## src/rtl/nn_pkg.sv

```systemverilog
// nn_pkg: shared types and helpers for the dense-layer pipeline control.
package nn_pkg;
  typedef enum logic [1:0] {
    ACT_NONE,
    ACT_RELU,
    ACT_SIGMOID,
    ACT_TANH
  } activation_type;
  typedef enum logic [2:0] {
    ST_IDLE,
    ST_START,
    ST_WAIT,
    ST_CAPTURE,
    ST_OUTPUT,
    ST_ERROR
  } seq_state_e;
  function automatic int idx_width(input int n);
    return (n > 1) ? $clog2(n) : 1;
  endfunction
endpackage

```

## src/rtl/layer_sequencer_if.sv

```systemverilog
// layer_sequencer_if: host handshake, layer control strobes and status of the sequencer.
interface layer_sequencer_if import nn_pkg::*; #(
  parameter int NUM_LAYERS  = 3,
  parameter int COUNT_WIDTH = 16
) ();
  localparam int IW = idx_width(NUM_LAYERS);
  logic                   in_valid;
  logic                   in_ready;
  logic [NUM_LAYERS-1:0]  layer_start;
  logic [NUM_LAYERS-1:0]  layer_done;
  logic [NUM_LAYERS-1:0]  capture_en;
  logic                   out_valid;
  logic                   out_ready;
  logic                   busy;
  logic                   error;
  logic [IW-1:0]          current_layer;
  logic [COUNT_WIDTH-1:0] latency;
  modport master (
    input  in_valid, layer_done, out_ready,
    output in_ready, layer_start, capture_en, out_valid, busy, error, current_layer, latency
  );
  modport slave (
    output in_valid, layer_done, out_ready,
    input  in_ready, layer_start, capture_en, out_valid, busy, error, current_layer, latency
  );
endinterface

```

## src/rtl/layer_watchdog.sv

```systemverilog
// layer_watchdog: arms on a low layer_done so a stale level cannot complete a layer,
// and flags a timeout when the current layer runs too long.
module layer_watchdog import nn_pkg::*; #(
  parameter int TIMEOUT_CYCLES = 4096
) (
  input  logic clock,
  input  logic reset,
  input  logic start_i,
  input  logic wait_i,
  input  logic done_i,
  output logic complete_o,
  output logic timeout_o
);
  localparam int CW = idx_width(TIMEOUT_CYCLES);
  localparam logic [CW-1:0] LIMIT = CW'(TIMEOUT_CYCLES - 1);
  logic          armed_q, armed_d;
  logic [CW-1:0] cnt_q, cnt_d;
  // START drops any previous arming but still samples done, so a layer that
  // falls during START and rises in the first WAIT cycle completes in 3 cycles.
  always_comb begin
    armed_d = start_i ? !done_i : (armed_q | (wait_i & !done_i));
    cnt_d   = start_i ? '0 : wait_i ? cnt_q + CW'(1) : cnt_q;
  end
  always_ff @(posedge clock) begin
    if (reset) begin
      armed_q <= 1'b0;
      cnt_q   <= '0;
    end else begin
      armed_q <= armed_d;
      cnt_q   <= cnt_d;
    end
  end
  assign complete_o = wait_i & armed_q & done_i;
  assign timeout_o  = wait_i & (cnt_q == LIMIT);
endmodule

```

## src/rtl/layer_sequencer.sv

```systemverilog
// layer_sequencer: runs NUM_LAYERS dense layers in turn per input vector, with
// per-layer timeout and a saturating bring-up latency counter.
module layer_sequencer import nn_pkg::*; #(
  parameter int NUM_LAYERS     = 3,
  parameter int TIMEOUT_CYCLES = 4096,
  parameter int COUNT_WIDTH    = 16
) (
  input logic clock,
  input logic reset,
  layer_sequencer_if.master bus
);
  localparam int IW = idx_width(NUM_LAYERS);
  localparam logic [IW-1:0] LAST = IW'(NUM_LAYERS - 1);
  seq_state_e             state_q, state_d;
  logic [IW-1:0]          layer_q, layer_d;
  logic [COUNT_WIDTH-1:0] run_q, run_d, lat_q, lat_d;
  logic [NUM_LAYERS-1:0]  onehot;
  logic                   done_sel, complete, timeout, run_step;
  assign onehot   = NUM_LAYERS'(1) << layer_q;
  assign done_sel = bus.layer_done[layer_q];
  assign run_step = state_q inside {ST_START, ST_WAIT, ST_CAPTURE};
  layer_watchdog #(.TIMEOUT_CYCLES(TIMEOUT_CYCLES)) u_watchdog (
    .clock      (clock),
    .reset      (reset),
    .start_i    (state_q == ST_START),
    .wait_i     (state_q == ST_WAIT),
    .done_i     (done_sel),
    .complete_o (complete),
    .timeout_o  (timeout)
  );
  always_comb begin
    state_d = state_q;
    layer_d = layer_q;
    run_d   = run_step ? ((&run_q) ? run_q : run_q + COUNT_WIDTH'(1)) : run_q;
    lat_d   = lat_q;
    case (state_q)
      ST_IDLE: begin
        if (bus.in_valid) begin
          state_d = ST_START;
          layer_d = '0;
          run_d   = '0;
        end
      end
      ST_START: state_d = ST_WAIT;
      ST_WAIT: state_d = complete ? ST_CAPTURE : timeout ? ST_ERROR : ST_WAIT;
      ST_CAPTURE: begin
        if (layer_q == LAST) begin
          state_d = ST_OUTPUT;
          lat_d   = run_d;
        end else begin
          state_d = ST_START;
          layer_d = layer_q + IW'(1);
        end
      end
      ST_OUTPUT: state_d = bus.out_ready ? ST_IDLE : ST_OUTPUT;
      default: state_d = state_q;
    endcase
  end
  always_ff @(posedge clock) begin
    if (reset) begin
      state_q <= ST_IDLE;
      layer_q <= '0;
      run_q   <= '0;
      lat_q   <= '0;
    end else begin
      state_q <= state_d;
      layer_q <= layer_d;
      run_q   <= run_d;
      lat_q   <= lat_d;
    end
  end
  // Strobes are masked while reset is high so an abort never leaks a pulse.
  assign bus.layer_start   = (state_q == ST_START && !reset) ? onehot : '0;
  assign bus.capture_en    = (state_q == ST_CAPTURE && !reset) ? onehot : '0;
  assign bus.out_valid     = (state_q == ST_OUTPUT) && !reset;
  assign bus.in_ready      = (state_q == ST_IDLE);
  assign bus.busy          = !(state_q inside {ST_IDLE, ST_ERROR});
  assign bus.error         = (state_q == ST_ERROR);
  assign bus.current_layer = layer_q;
  assign bus.latency       = lat_q;
endmodule

```

## src/flat_wrapper.sv

```systemverilog
// flat-port wrapper written by rule: the top's interface ports become plain ports
module layer_sequencer_flat import nn_pkg::*;
#(
  parameter int NUM_LAYERS     = 3,
  parameter int TIMEOUT_CYCLES = 4096,
  parameter int COUNT_WIDTH    = 16
)
  (clock, reset, bus_in_valid, bus_layer_done, bus_out_ready, bus_in_ready, bus_layer_start, bus_capture_en, bus_out_valid, bus_busy, bus_error, bus_current_layer, bus_latency);
  layer_sequencer_if #(.NUM_LAYERS(NUM_LAYERS), .COUNT_WIDTH(COUNT_WIDTH)) bus_i ();
  input logic clock;
  input logic reset;
  input wire logic [$bits(bus_i.in_valid)-1:0] bus_in_valid;
  input wire logic [$bits(bus_i.layer_done)-1:0] bus_layer_done;
  input wire logic [$bits(bus_i.out_ready)-1:0] bus_out_ready;
  output wire logic [$bits(bus_i.in_ready)-1:0] bus_in_ready;
  output wire logic [$bits(bus_i.layer_start)-1:0] bus_layer_start;
  output wire logic [$bits(bus_i.capture_en)-1:0] bus_capture_en;
  output wire logic [$bits(bus_i.out_valid)-1:0] bus_out_valid;
  output wire logic [$bits(bus_i.busy)-1:0] bus_busy;
  output wire logic [$bits(bus_i.error)-1:0] bus_error;
  output wire logic [$bits(bus_i.current_layer)-1:0] bus_current_layer;
  output wire logic [$bits(bus_i.latency)-1:0] bus_latency;
  assign bus_i.in_valid = bus_in_valid;
  assign bus_i.layer_done = bus_layer_done;
  assign bus_i.out_ready = bus_out_ready;
  assign bus_in_ready = bus_i.in_ready;
  assign bus_layer_start = bus_i.layer_start;
  assign bus_capture_en = bus_i.capture_en;
  assign bus_out_valid = bus_i.out_valid;
  assign bus_busy = bus_i.busy;
  assign bus_error = bus_i.error;
  assign bus_current_layer = bus_i.current_layer;
  assign bus_latency = bus_i.latency;
  layer_sequencer #(.NUM_LAYERS(NUM_LAYERS), .TIMEOUT_CYCLES(TIMEOUT_CYCLES), .COUNT_WIDTH(COUNT_WIDTH)) u_core (.clock(clock), .reset(reset), .bus(bus_i));
endmodule
```

## config.mk

```make
export PLATFORM = ihp-sg13g2
export DESIGN_NAME = layer_sequencer_flat
export DESIGN_NICKNAME = d
export VERILOG_FILES = /design/src/rtl/nn_pkg.sv /design/src/rtl/layer_sequencer_if.sv /design/src/rtl/layer_watchdog.sv /design/src/rtl/layer_sequencer.sv /design/src/flat_wrapper.sv
export SDC_FILE = /design/constraint.sdc
export NUM_CORES = 1
export LEC_CHECK = 0
export BUFFER_PORTS_ARGS = -buffer_cell sg13g2_buf_2
export CORE_ASPECT_RATIO = 1.25
export CORE_MARGIN = 22
export CORE_UTILIZATION = 52
export DETAILED_ROUTE_END_ITERATION = 6
export PLACE_DENSITY = 0.78
export SYNTH_ARGS = -nofsm -noshare
export SYNTH_HDL_FRONTEND = slang
export SYNTH_SLANG_ARGS = --single-unit
```

## constraint.sdc

```tcl
create_clock -name clock -period 1.28 [get_ports clock]
set_input_delay 0.192 -clock clock [delete_from_list [all_inputs] [get_ports clock]]
set_output_delay 0.192 -clock clock [all_outputs]
set_load 0.05 [all_outputs]
```

---- Word level (Yosys, flattened, before mapping) ----
Cells that the tools add are included.
operators by class
  add/subtract/negate cells ............... 3
  $lt $le $gt $ge ......................... 1
  eq/ne operators ......................... 9
  shift-type cells ........................ 1
  muxes and demuxes ....................... 18
  bitwise logic cells ..................... 5
  reductions and logical operators ........ 16
operators with widths
  kind                                                                   number
  16-bit 2-to-1 mux                                                      4
  3-bit 2-to-1 mux                                                       7
  16-bit by 1-bit adder with 16-bit output, second input constant        1
  16-bit AND reduction                                                   1
  3-bit one-hot mux with 5 select lines                                  1
  12-bit by 1-bit adder with 12-bit output, second input constant        1
  12-bit equality test, second input constant                            1
  3-bit by 2-bit equality test with 1-bit output, second input constant  2
  3-bit equality test, second input constant                             2
  5-bit nonzero test                                                     1
  1-bit AND                                                              4
  2-bit 2-to-1 mux                                                       2
  2-bit inequality test, second input constant                           2
  2-bit one-hot mux with 2 select lines                                  1
  2-bit AND reduction                                                    2
  2-bit nonzero test                                                     2
  3-bit by 1-bit equality test with 1-bit output, second input constant  1
  1-bit logical AND                                                      3
  1-bit zero test                                                        3
  3-bit zero test                                                        1
  2-bit by 3-bit < comparator with 1-bit output, second input constant   1
  3-bit AND reduction                                                    1
  3-bit nonzero test                                                     1
  1-bit by 2-bit << shifter with 3-bit output, first input constant      1
  6 further kinds                                                        7
storage, ports and cells
  flip-flop bits (word level) ............. 50
  bits of input ports ..................... 7
  output and inout bits ................... 28
  logic and storage cells ................. 59

---- Depth between registers and ports, before layout ----
Gate-level depths: netlist of run 1.
  depth after elaboration ................. 6
  mapped depth ............................ 7
  mapped depth without buffers ............ 5

---- Cells and area by module ----
A second synthesis of run 1 with hierarchy kept.
second synthesis, totals
  cells, all modules ...................... 290
  area, all modules ....................... 4791.8 µm²
by module, submodules not included
  module           times used  cells each  area each (µm²)  sequential area each (µm²)
  layer_sequencer  1           217         3548.9           1812.6
  layer_watchdog   1           73          1242.9           636.9

---- Least setup slack after synthesis of run 1 ----
No wires, ideal clock.
  path type ............................... register to output
  from .................................... register u_core.state_q[0]
  to ...................................... output bus_busy
  data arrival time ....................... 1.309 ns
  required time ........................... 1.088 ns
  slack ................................... -0.221 ns
  stages on the path, launching flop included .. 5
  buffers on the path ..................... 1
  cells stage by stage .................... dfrbpq_1 -> buf_4 -> inv_1 -> nor3_1 -> nor2_1
on the way
  word-level cells in the longest chain between the ends .. 3
  elaborated cells between the ends (all ways) .. 4
  classes of those cells .................. 1 x eq/ne; 3 x reduce/logical
ends and longest elaborated chain
  element                   line                   RTL
  start: declaration        layer_sequencer.sv:14  seq_state_e state_q, state_d;
  start signal: assignment  layer_sequencer.sv:66  state_q <= state_d;
  3-bit equality test       n/a
  net bus_error             flat_wrapper.sv:20     output wire logic [$bits(bus_i.error)-1:0] bus_error;
  2-bit nonzero test        layer_sequencer.sv:77  assign bus.busy = !(state_q inside {ST_IDLE, ST_ERROR});
  1-bit zero test           layer_sequencer.sv:77
  end: declaration          flat_wrapper.sv:19     output wire logic [$bits(bus_i.busy)-1:0] bus_busy;
The timed path passes the listed nets, and every way through them passes these cells.

---- Worst setup path in the final report of run 1 ----
  from .................................... register u_core.state_q[2]
  to ...................................... output bus_capture_en[1]
on the way
  word-level cells in the longest chain between the ends .. 3
ends and longest elaborated chain
  element                                         line                   RTL
  3-bit by 2-bit equality test with 1-bit output  layer_sequencer.sv:74  assign bus.capture_en = (state_q == ST_CAPTURE && !reset) ? onehot : '0;
  1-bit logical AND                               layer_sequencer.sv:74
  3-bit 2-to-1 mux                                layer_sequencer.sv:74
  end: declaration                                flat_wrapper.sv:17     output wire logic [$bits(bus_i.capture_en)-1:0] bus_capture_en;
Every way passes these cells.

==> results of run 1 <==
## worst reg2reg max path, stage delays in order, from the launching register on
cell and delay [ns]:
sg13g2_dfrbpq_1 0.21, sg13g2_nand4_1 0.12, sg13g2_buf_4 0.12, sg13g2_nand3b_1 0.17, sg13g2_nor4_2 0.24, sg13g2_xnor2_1 0.17, sg13g2_a21oi_1 0.10
## cells by family after synthesis
group,share of synthesized area
mux,0.0115
other cells,0.00154
xor+xnor,0.0554
simple gates,0.249
compound gates,0.127
buf+inv,0.0358
flops,0.520
## power by group through the flow
| stage | combinational (mW) | clock, mW | sequential, mW |
|---|---|---|---|
| 6_report | 0.339 | 0.617 | 2.17 |
| 5_1_grt | 0.368 | 0.702 | 2.16 |
| 4_1_cts | 0.311 | 0.639 | 2.16 |
| 3_5_place_dp | 0.285 | 0 | 2.19 |
| 3_3_place_gp | 0.282 | 0 | 2.19 |
| 2_1_floorplan | 0.209 | 0 | 2.19 |
## metal layers
layer / routed length (µm) / up-vias
Metal1: - / 1276
Metal2: 5060 / 1052
Metal3: 3690 / 67
Metal4: 402 / 0
Metal5: 0 / -
## area by class of cell
cell class / count / area, µm² / area share
tie cells: 50 / 363 / 0.0590
repair buffers: 94 / 916 / 0.149
flip-flops and latches: 50 / 2460 / 0.400
clock buffers: 9 / 131 / 0.0212
inverters: 9 / 50.8 / 0.00825
multi-input cells: 214 / 2200 / 0.357
clock inverters: 6 / 32.7 / 0.00531
## cells in the mapped netlist, drive strengths merged
master  count
xor2       11
dfrbpq     50
mux2        3
o21ai      25
nand2      20
nand2b      2
xnor2       7
a22oi       5
a21oi      31
or3         1
nand3      12
and2       12
and4        3
nand4       6
nor2       37
inv         9
a21o        3
buf        15
or2         4
nor4       12
nand3b      4
tiehi       1
nor3       10
nor2b       6
## path summary, 6_finish.rpt
| kind | from | end | slack (ns) | cells after the start |
|---|---|---|---|---|
| worst max-delay path | u_core.state_q[2] | bus_capture_en[1] | -0.02 | 6 |
| worst min-delay path | reset | u_core.bus.latency[10] | 0.13 | 2 |
| worst max register to register | u_core.run_q[0] | u_core.bus.latency[13] | 0.03 | 6 |
| worst min register to register | u_core.bus.latency[10] | u_core.bus.latency[10] | 0.30 | 2 |
## sequential cells by signal, indices dropped and copies added, names as in the netlist
signal,flops
u_core.bus.latency,16
u_core.state_q,3
u_core.u_watchdog.armed_q,1
u_core.run_q,16
u_core.bus.current_layer,2
u_core.u_watchdog.cnt_q,12
## metrics by stage
step | setup slack (ns) | area [µm²] | cells | power, mW
4_1_cts | -0.0415 | 5940 | 417 | 3.11
3_3_place_gp | 0.0663 | 5600 | 396 | 2.47
3_5_place_dp | 0.0126 | 5600 | 396 | 2.48
5_1_grt | -0.116 | 6150 | 432 | 3.24
6_report | -0.0225 | 6150 | 432 | 3.12
2_1_floorplan | -0.125 | 5110 | 338 | 2.40
## repair_timing
action | in CTS | in global routing
setup buffers | 7 | 15
setup endpoints to repair | 10 | 39
pin swaps | 6 | 12
endpoints found under the hold margin | 0 | 0
gates resized for setup | 29 | 20
==> summary.md, run 1 <==
The power density relative to cell area was 507 nW/µm²; the global placement routability congestion was 0.491. The final reports fail on setup timing. Setup repair after global routing could not meet its margin everywhere.

The combinational share of power is 0.108, and the total via count in the routed design is 2395. Hold is met by 0.127 ns. Cell taking the most area after synthesis: sg13g2_dfrbpq_1.

For this design, the slowest cell found on the critical path is sg13g2_dfrbpq_2. Static timing analysis puts the maximum clock frequency at 768 MHz. The critical path goes through buf_8 > nor2b_2 > buf_1 > nand3_1 > nor3_2 > buf_8. Final clock period utilization by the worst path: 1.02. The tools report the number of max-capacitance violations reported as 0.

After global routing, the most crowded layer is Metal2. The highest fanout seen on the critical path is 7, and the critical path required time is 1.09 ns. Fraction of the core area covered by cells at the end of the flow: 0.710. The detail-routed via count per cell works out to 5.54. The H-tree generated during clock tree synthesis spans 3 levels. From bottom edge to top edge, the die measures 150 µm. Clock tree root driver cell: sg13g2_buf_4. The iteration-0 DRC count of the detailed router was 164; the aggregate global routing overflow was 0. After detailed routing, the total wire length is 9150 µm. The library cell used most frequently in the layout, excluding fill and tap cells, is sg13g2_tiehi. The transition time at the pin with the least slew margin was 0.215 ns; the number of clock buffers inserted by TritonCTS was 9.

The area growth from synthesis to layout is 30.6%. The clock sink total was 50; the number of buffer cells added on primary ports was 34. Number of buffer and inverter instances along the worst setup path: 3.

For this run, the post-layout net count is 435. The first global-routing pass estimated 13700 µm of wire. The run gives 0.170 as the Metal2 track demand over resource in global routing.

The clock reaches the later pin of the worst-skew pair after 0.24 ns. The max-fanout violation count was 0; the number of iterations in the first detailed-routing pass was 4. In this run the horizontal extent of the chip is 129 µm. The post-layout minimum cycle time was 1.30 ns.

STA classifies the critical path endpoint as a primary output. The number of warnings issued by yosys was 1. The final setup violation count was 1.

The synthesis-stage register bit count is 50. TritonCTS built the clock tree. The number of global-route vias before repair was 2294.

0 antenna diodes ended up in the layout. Cell internal power was estimated by the tool at 2.54 mW. Pin placement for this block handled 35 I/O pins. The worst max-slew margin expressed relative to the limit came out at 0.914. The number of distinct library cells after synthesis is 29. The switching fraction of total power was 0.187. Clock skew on the completed layout was measured at 0.00454 ns. VDD sags by at most 6.93 mV. The mapped netlist covers 4710 µm².

The share of cells above drive strength 1 came out at 0.201. The run finished, with violations left. The average size of a mapped cell is 16.3 µm². For the layout filler cell count, the log shows 415. The tools report the global routing usage on Metal4 as 0. The detailed-route wire length per cell is 21.2 µm. The logs give 289 for the number of instances in the synthesized netlist and 0 for the count of hold-fix buffers inserted at cts. Clock-pin slew was measured on the worst setup and hold paths at 0.05 ns.

Clock group share of total power: 0.198. The kind of cell with the highest combined delay along the critical path is simple AND/OR/NAND/NOR gates. The tools report the number of pins exceeding their max-slew limit in the final report as 0. The tools report the fraction of Metal3 tracks used by global routing as 0.0948. The worst hold path belongs to the class input pin to register. In this run the deepest clock path goes through 2 buffers. In the post-synthesis netlist, the biggest area contributors are sg13g2_dfrbpq_1 52%, sg13g2_a21oi_1 6.0%, sg13g2_nor2_1 5.7%. Final hold violation count: 0.

For the overall routing resource usage, the log shows 0.0639. In the layout the commonest cells are 50 x sg13g2_tiehi, 47 x sg13g2_buf_1, 42 x sg13g2_dfrbpq_1. The logs give 0.520 for the sequential fraction of the synthesis area and 9 for the largest net degree at the start of global routing. Initial core utilization: 0.544. For the final routed database, the setup TNS stands at -0.0225 ns. The flow inserted 0 tap cells. The type of element launching the critical path was a register. The setup slack of the critical path after layout is -0.0225 ns. Summed over all cells, the static leakage comes to 188 nW.

The number of rows in the core area was 27. The setup path with the least slack is of type register to primary output. The number of antenna violations at the first check in global routing is 0, and the post-DP HPWL is 6800 µm. Die outline area: 19400 µm².

The core region is 8670 µm². The detail route stage leaves a number of antenna-violating nets equal to 0. The peak per-stage delay on the critical path works out to 0.21 ns. STA puts the critical path data arrival time at 1.11 ns. The switching component of the power is 0.583 mW. The detailed-route DRC error count is 0, and the fraction of synthesized cell area taken by the top area cell type is 0.520. The cell repeated most along the worst path was sg13g2_buf_8.

The fraction of power consumed by sequential logic came out at 0.694.
Power figures use the tool's default switching activity.
==> run 2, diff against run 1 <==
Settings changed: CELL_PAD_IN_SITES_DETAIL_PLACEMENT set to 1, CELL_PAD_IN_SITES_GLOBAL_PLACEMENT set to 1, CORE_ASPECT_RATIO 1.25 to 1.4, CORE_UTILIZATION 52 to 42, PLACE_DENSITY 0.78 to unset, PLACE_DENSITY_LB_ADDON set to 0.1.
==> summary.md, run 2 (synthesized netlist as in run 1, its figures left out) <==
The flow ran to the end, and the final reports show no timing, DRC or antenna violations. The clock tree root driver cell was sg13g2_buf_4. The detailed-route DRC error count was 0 (unchanged).

Setup repair after global routing could not meet its margin everywhere. For the total inserted antenna cells, the log shows 0 (unchanged). STA classifies the critical path startpoint as a register.

The share of cells above drive strength 1 came out at 0.214 (+0.0126). Global placement routability congestion: 0.485 (-1.1%). The depth of the most critical reg-to-reg path is 6 (unchanged).

Leaving out fill and tap cells, the most frequent cells in the layout are 50 x sg13g2_tiehi, 45 x sg13g2_dfrbpq_1, 40 x sg13g2_buf_1. For hold timing, the worst endpoint is u_core.state_q[2]. The overall routing resource usage was 0.0638 (about the same); the data arrival at the endpoint of the critical path was 1.06 ns (-0.05 ns).

The highest fanout seen on the critical path is 5 (-2). Critical path required time: 1.09 ns (about the same). For the final hold slack, the log shows 0.219 ns (+0.0918 ns). The path class of the lowest-slack min-delay path was input pin to register. The tools report the layout filler cell count as 762 (+84%). The logs give 147 (-10%) for the iteration-0 DRC count of the detailed router and 0.569 (-0.141) for the fraction of the core area covered by cells at the end of the flow.

The transition time at the pin with the least slew margin came out at 0.218 ns (+0.00238 ns). The initial core utilization is 0.436 (-0.107), and the sum of routed wire length over all layers is 10400 µm (+14%). The tools report the final clock skew as 0.00492 ns (+0.000388 ns). For the clock latency reported for the late side of the worst-skew pair, the log shows 0.24 ns (about the same). TritonCTS built the clock tree.

Final setup violation count: 0 (-1). The number of rows in the core area was 32 (+19%); the max-fanout violation count was 0 (unchanged). The clock sink total is 50 (unchanged), and the total via count in the routed design is 2373 (-0.92%). In this run the critical register-to-register path is captured at u_core.run_q[12]. The final clock period utilization by the worst path is 0.979 (-0.0390).

For the worst max-slew margin expressed relative to the limit, the log shows 0.913 (-0.000948). The setup slack of the critical path after layout is 0.0274 ns (+0.0499 ns), and the cell count after placement is 399 (+0.76%). Leakage power total: 273 nW (+45%). The largest net degree at the start of global routing was 9 (unchanged); the number of buffer cells added on primary ports was 34 (unchanged).

The critical path is of the register to primary output type. Number of well taps: 0 (unchanged). The number of H-tree branching levels was 3 (unchanged). The logs give 35 (unchanged) for the number of ports placed on the die boundary and 22600 µm² (+16%) for the die outline area. The fraction of power consumed by sequential logic came out at 0.688 (-0.006).

The startpoint of the tightest hold check path is bus_out_ready. The overall die width was 134 µm (+3.4%); the area of the core was 10800 µm² (+25%). The fmax is 798 MHz (+4.0%), and the switching component of the power is 0.605 mW (+3.7%).

The clock group share of total power is 0.200 (+0.002), and the internal reg-to-reg setup slack is 0.08 ns (+0.05 ns). The detailed-route wire length per cell is 24.2 µm (+14%), and the number of global-route vias before repair is 2387 (+4.1%). The number of max-capacitance violations reported came out at 0 (unchanged).

The most common cell after layout, fill and taps aside was sg13g2_tiehi. The switching fraction of total power is 0.192 (+0.00557), and the internal power summed over all cells is 2.54 mW (about the same). The post-layout minimum cycle time was 1.25 ns (-0.0499 ns); the post-DP HPWL was 7860 µm (+16%). The worst register-to-register path begins at u_core.run_q[3].

The number of iterations in the first detailed-routing pass is 4 (unchanged), and the clock-pin slew on the worst setup and hold paths is 0.05 ns (about the same). From synthesis to final layout, the design area changed by 30.4%. The first-pass GRT wire length was 15800 µm (+15%); the final-stage net count was 433 (-0.46%). The buffer levels on the longest clock path is 2 (unchanged), and the power density relative to cell area is 512 nW/µm² (+0.86%).

The logs give -0.00121 ns (-0.0138 ns) for the worst slack after detailed placement and 0 (unchanged) for the aggregate global routing overflow. The vertical die dimension is 169 µm (+13%). The detail-routed via count per cell was 5.52 (-0.46%); the number of antenna violations at the first check in global routing was 0 (unchanged). For the final standard cell count with taps included and fillers excluded, the log shows 430 (-0.46%). The tools report the remaining antenna violation count as 0 (unchanged). The logs give 0 (unchanged) for the final hold violation count and 0.112 (+0.004) for the combinational share of power.

The number of clock buffers inserted by TritonCTS is 9 (unchanged). The worst setup path is captured at a primary output. The worst ir drop on vdd is 3.53 mV (-49%).

The run gives 3.15 mW (+0.71%) as the sum of internal, switching and leakage power. The number of pins exceeding their max-slew limit in the final report is 0 (unchanged), and the number of instances on the worst hold path is 4 (+2).
==> run 2: power groups by stage <==
| stage | Sequential (mW) | Combinational [mW] | Clock, mW |
|---|---|---|---|
| 3_3_place_gp | 2.19 | 0.303 | 0 |
| 5_1_grt | 2.16 | 0.382 | 0.704 |
| 4_1_cts | 2.16 | 0.318 | 0.658 |
| 2_1_floorplan | 2.19 | 0.209 | 0 |
| 6_report | 2.16 | 0.352 | 0.630 |
| 3_5_place_dp | 2.19 | 0.303 | 0 |
==> run 2: through the flow <==
step	setup TNS [ns]	instance area (µm²)
after floorplan	-0.290	5110
after global placement	0	5640
after detailed placement	-0.00121	5640
after CTS	-0.0128	5950
after global routing	-0.306	6150
final	0	6150
==> run 2: layout make-up <==
class	instances	area (µm²)	area share
Clock buffer	9	131	0.0213
Timing Repair Buffer	92	905	0.147
Inverter	9	52.6	0.00856
Multi-Input combinational cell	214	2200	0.358
Sequential cell	50	2460	0.400
Clock inverter	6	32.7	0.00531
Tie cell	50	363	0.0590
==> run 2: critical path, cell delays in order (launching register included) <==
cell             delay, ns
sg13g2_dfrbpq_2       0.21
sg13g2_buf_8          0.08
sg13g2_nor2b_2        0.09
sg13g2_buf_2          0.11
sg13g2_nand3_1        0.11
sg13g2_nor3_2         0.11
sg13g2_buf_8          0.12
==> run 2: per-layer routing <==
| metal | vias to the layer above | share of wire | wire (µm) | GRT usage |
|---|---|---|---|---|
| Metal1 | 1274 | - | - | - |
| Metal2 | 1053 | 0.65 | 6770 | 0.194 |
| Metal3 | 46 | 0.33 | 3410 | 0.0754 |
| Metal4 | 0 | 0.023 | 240 | 0.00105 |
| Metal5 | - | 0 | 0 | 0 |
==> run 2: worst max path at each step <==
stage	startpoint	to	slack, ns	cells past startpoint
2_1_floorplan	u_core.state_q[1]	bus_layer_start[0]	-0.13	4
3_3_place_gp	u_core.run_q[2]	u_core.run_q[13]	0.02	6
3_5_place_dp	u_core.run_q[2]	u_core.bus.latency[13]	-0.001	6
4_1_cts	u_core.state_q[1]	bus_layer_start[2]	-0.009	5
5_1_grt	u_core.state_q[2]	bus_capture_en[1]	-0.05	6
6_report	u_core.state_q[2]	bus_capture_en[1]	0.03	6
==> run 2: repair_timing <==
| action | 4_1_cts | 5_1_grt |
|---|---|---|
| pin swaps | 3 | 14 |
| endpoints found under the setup margin | 9 | 32 |
| hold buffers | 0 | 0 |
| gates resized for setup | 18 | 27 |
| gates cloned | 0 | 0 |
| setup buffers | 9 | 8 |
| endpoints found under the hold margin | 0 | 0 |
==> run 3, diff against run 2 <==
Settings changed: CORE_UTILIZATION 42 to 43, CTS_BUF_LIST set to sg13g2_buf_8.
==> summary.md, run 3 (synthesized netlist as in run 1, its figures left out) <==
The flow ran to the end, but the final reports show violations. The total via count in the routed design is 2437 (+2.7%), and the clock-pin slew on the worst setup and hold paths is 0.03 ns (-0.02 ns). The tools report the total cell area at the placement stage as 5660 µm² (+0.29%). The run gives 0 (unchanged) as the total inserted antenna cells. The count of hold-fix buffers inserted at cts was 0 (unchanged). The top cell types in the final layout, fill and taps aside, are 55 x sg13g2_buf_1, 50 x sg13g2_tiehi, 44 x sg13g2_dfrbpq_1. The area of the core is 10700 µm² (-1.1%), and the wire length on Metal4 is 155 µm (-35%). For the sum of routed wire length over all layers, the log shows 10600 µm (+1.7%). The final clock period utilization by the worst path is 1.01 (+0.0321). The number of global-route vias before repair was 2433 (+1.9%).

The logs give 0.441 (+0.00474) for the initial core utilization and 6880 µm (+1.5%) for the sum of routed wire segments on Metal2. Number of H-tree branching levels: 3 (unchanged). The number of ports placed on the die boundary came out at 35 (unchanged). The final-stage net count is 448 (+3.5%), and the power density relative to cell area is 556 nW/µm² (+8.6%).

The leakage power total is 257 nW (-6.0%), and the setup slack of the critical path after layout is -0.0137 ns (-0.0412 ns). The growth of design area from synthesis to finish is 33.7%. The vertical die dimension was 168 µm (-0.87%). The largest individual stage delay along the critical path comes from the cell sg13g2_dfrbpq_2. The logs give 0 ns (-0.08 ns) for the internal reg-to-reg setup slack and 0.0168 ns (+0.0180 ns) for the worst slack after detailed placement. The max-fanout violation count is 0 (unchanged). The remaining antenna violation count came out at 0 (unchanged). The tightest min-delay check is of the input pin to register type. The number of max-capacitance violations reported is 0 (unchanged), and the worst max-slew margin expressed relative to the limit is 0.907 (-0.00577). The number of well taps came out at 0 (unchanged). The detailed-route DRC error count is 0 (unchanged). The run gives 57 (-61%) as the iteration-0 DRC count of the detailed router. The fmax was 773 MHz (-3.2%). The largest net degree at the start of global routing was 9 (unchanged). The final hold violation count is 0 (unchanged).

Setup repair after global routing could not meet its margin everywhere. The detail-routed via count per cell came out at 5.48 (-0.76%). For the final clock skew, the log shows 0.00361 ns (-0.00131 ns). The run gives 4 (unchanged) as the number of iterations in the first detailed-routing pass. The worst setup path is captured at a primary output.

The first-pass GRT wire length came out at 15400 µm (-2.2%). Among the stages of the critical path, the cell type that occurs most often is sg13g2_buf_8. The data arrival at the endpoint of the critical path was 1.10 ns (+0.04 ns). Leaving out fill and tap cells, the most frequent cell in the layout is sg13g2_buf_1. The global placement routability congestion is 0.491 (+1.1%). The final standard cell count with taps included and fillers excluded was 445 (+3.5%); the worst ir drop on vdd was 4.27 mV (+21%). The run gives 3560 µm (+4.5%) as the sum of Metal3 wire segment lengths after detailed routing.

STA classifies the critical path startpoint as a register. The number of buffer cells added on primary ports came out at 34 (unchanged). The highest fanout seen on the critical path works out to 5 (unchanged). The detailed-route wire length per cell is 23.8 µm (-1.8%).

TritonCTS built the clock tree. For the area of all placed cells without fillers, the log shows 6300 µm² (+2.6%). The critical path goes through buf_8 > nor2b_2 > buf_2 > nand3_1 > nor3_2 > buf_8.

The number of clock buffers inserted by TritonCTS was 9 (unchanged); the peak per-stage delay on the critical path was 0.21 ns (about the same). The critical path required time came out at 1.09 ns (about the same). The final reports fail on setup timing.

The logs give 0 (unchanged) for the number of pins exceeding their max-slew limit in the final report and 402 (+0.75%) for the cell count after placement. The overall die width came out at 132 µm (-0.78%). For the clock sink total, the log shows 50 (unchanged).

Post-layout minimum cycle time: 1.29 ns (+0.0412 ns). CTS placed an instance of sg13g2_buf_8 at the clock tree root. The transition time at the pin with the least slew margin is 0.232 ns (+0.0145 ns), and the post-DP HPWL is 7690 µm (-2.3%). The final setup violation count was 2 (+2); the number of antenna violations at the first check in global routing was 0 (unchanged). The die outline area was 22200 µm² (-1.6%). The number of rows in the core area is 32 (unchanged), and the aggregate global routing overflow is 0 (unchanged).

The share of cells above drive strength 1 works out to 0.198 (-0.0162). For the overall routing resource usage, the log shows 0.0616 (-0.00220). By startpoint and endpoint, the worst setup path is classified as register to primary output.

The buffer levels on the longest clock path is 2 (unchanged), and the layout filler cell count is 748 (-1.8%). For the clock latency reported for the late side of the worst-skew pair, the log shows 0.17 ns (-0.07 ns). The accumulated negative setup slack came out at -0.0150 ns (-0.0150 ns).
run 3: worst paths after layout:
path	depth (start not counted)	to	from
worst max-delay path	6	bus_capture_en[1]	u_core.state_q[0]
worst min-delay path	2	u_core.bus.latency[10]	reset
worst max register to register	11	u_core.bus.current_layer[1]	u_core.state_q[0]
worst min register to register	2	u_core.bus.latency[10]	u_core.bus.latency[10]
run 3: final cells by class:
class,instances,area [µm²],share of cell area
multi-input cells,214,2200,0.349
clock inverters,6,32.7,0.00518
repair buffers,107,989,0.157
tie cells,50,363,0.0576
flip-flops and latches,50,2460,0.390
inverters,9,49.0,0.00777
clock buffers,9,212,0.0337
run 3: where the power goes:
group          switching, mW  internal, mW  total [mW]
registers             0.0185          2.16        2.18
clock network          0.401         0.532       0.933
logic                  0.244         0.151       0.395
total                  0.663          2.84        3.50
run 3: repair_timing:
item                       4_1_cts  5_1_grt
resized for setup               13       25
setup endpoints to repair        7       36
setup buffers                    5       23
pin swaps                        2       15
run 3: routing by layer:
| layer | global-route usage | up-vias | part of all wire |
|---|---|---|---|
| Metal1 | - | 1301 | - |
| Metal2 | 0.181 | 1098 | 0.65 |
| Metal3 | 0.0781 | 38 | 0.34 |
| Metal4 | 0 | 0 | 0.015 |
| Metal5 | 0 | - | 0 |
run 3: worst max-delay path, delay by kind of cell (launching register included):
kind                   cells  cell delay [ns]
buffers and inverters      3             0.30
DFF                        1             0.21
and+or+nand+nor            3             0.42
run 3: metrics by stage:
step	hold WS, ns	total power [mW]	util
floorplan	0.281	2.40	-
global placement	0.284	2.49	0.529
detailed placement	0.297	2.49	0.529
CTS	0.193	3.45	0.563
global route	0.208	3.62	0.590
finish	0.205	3.50	0.590
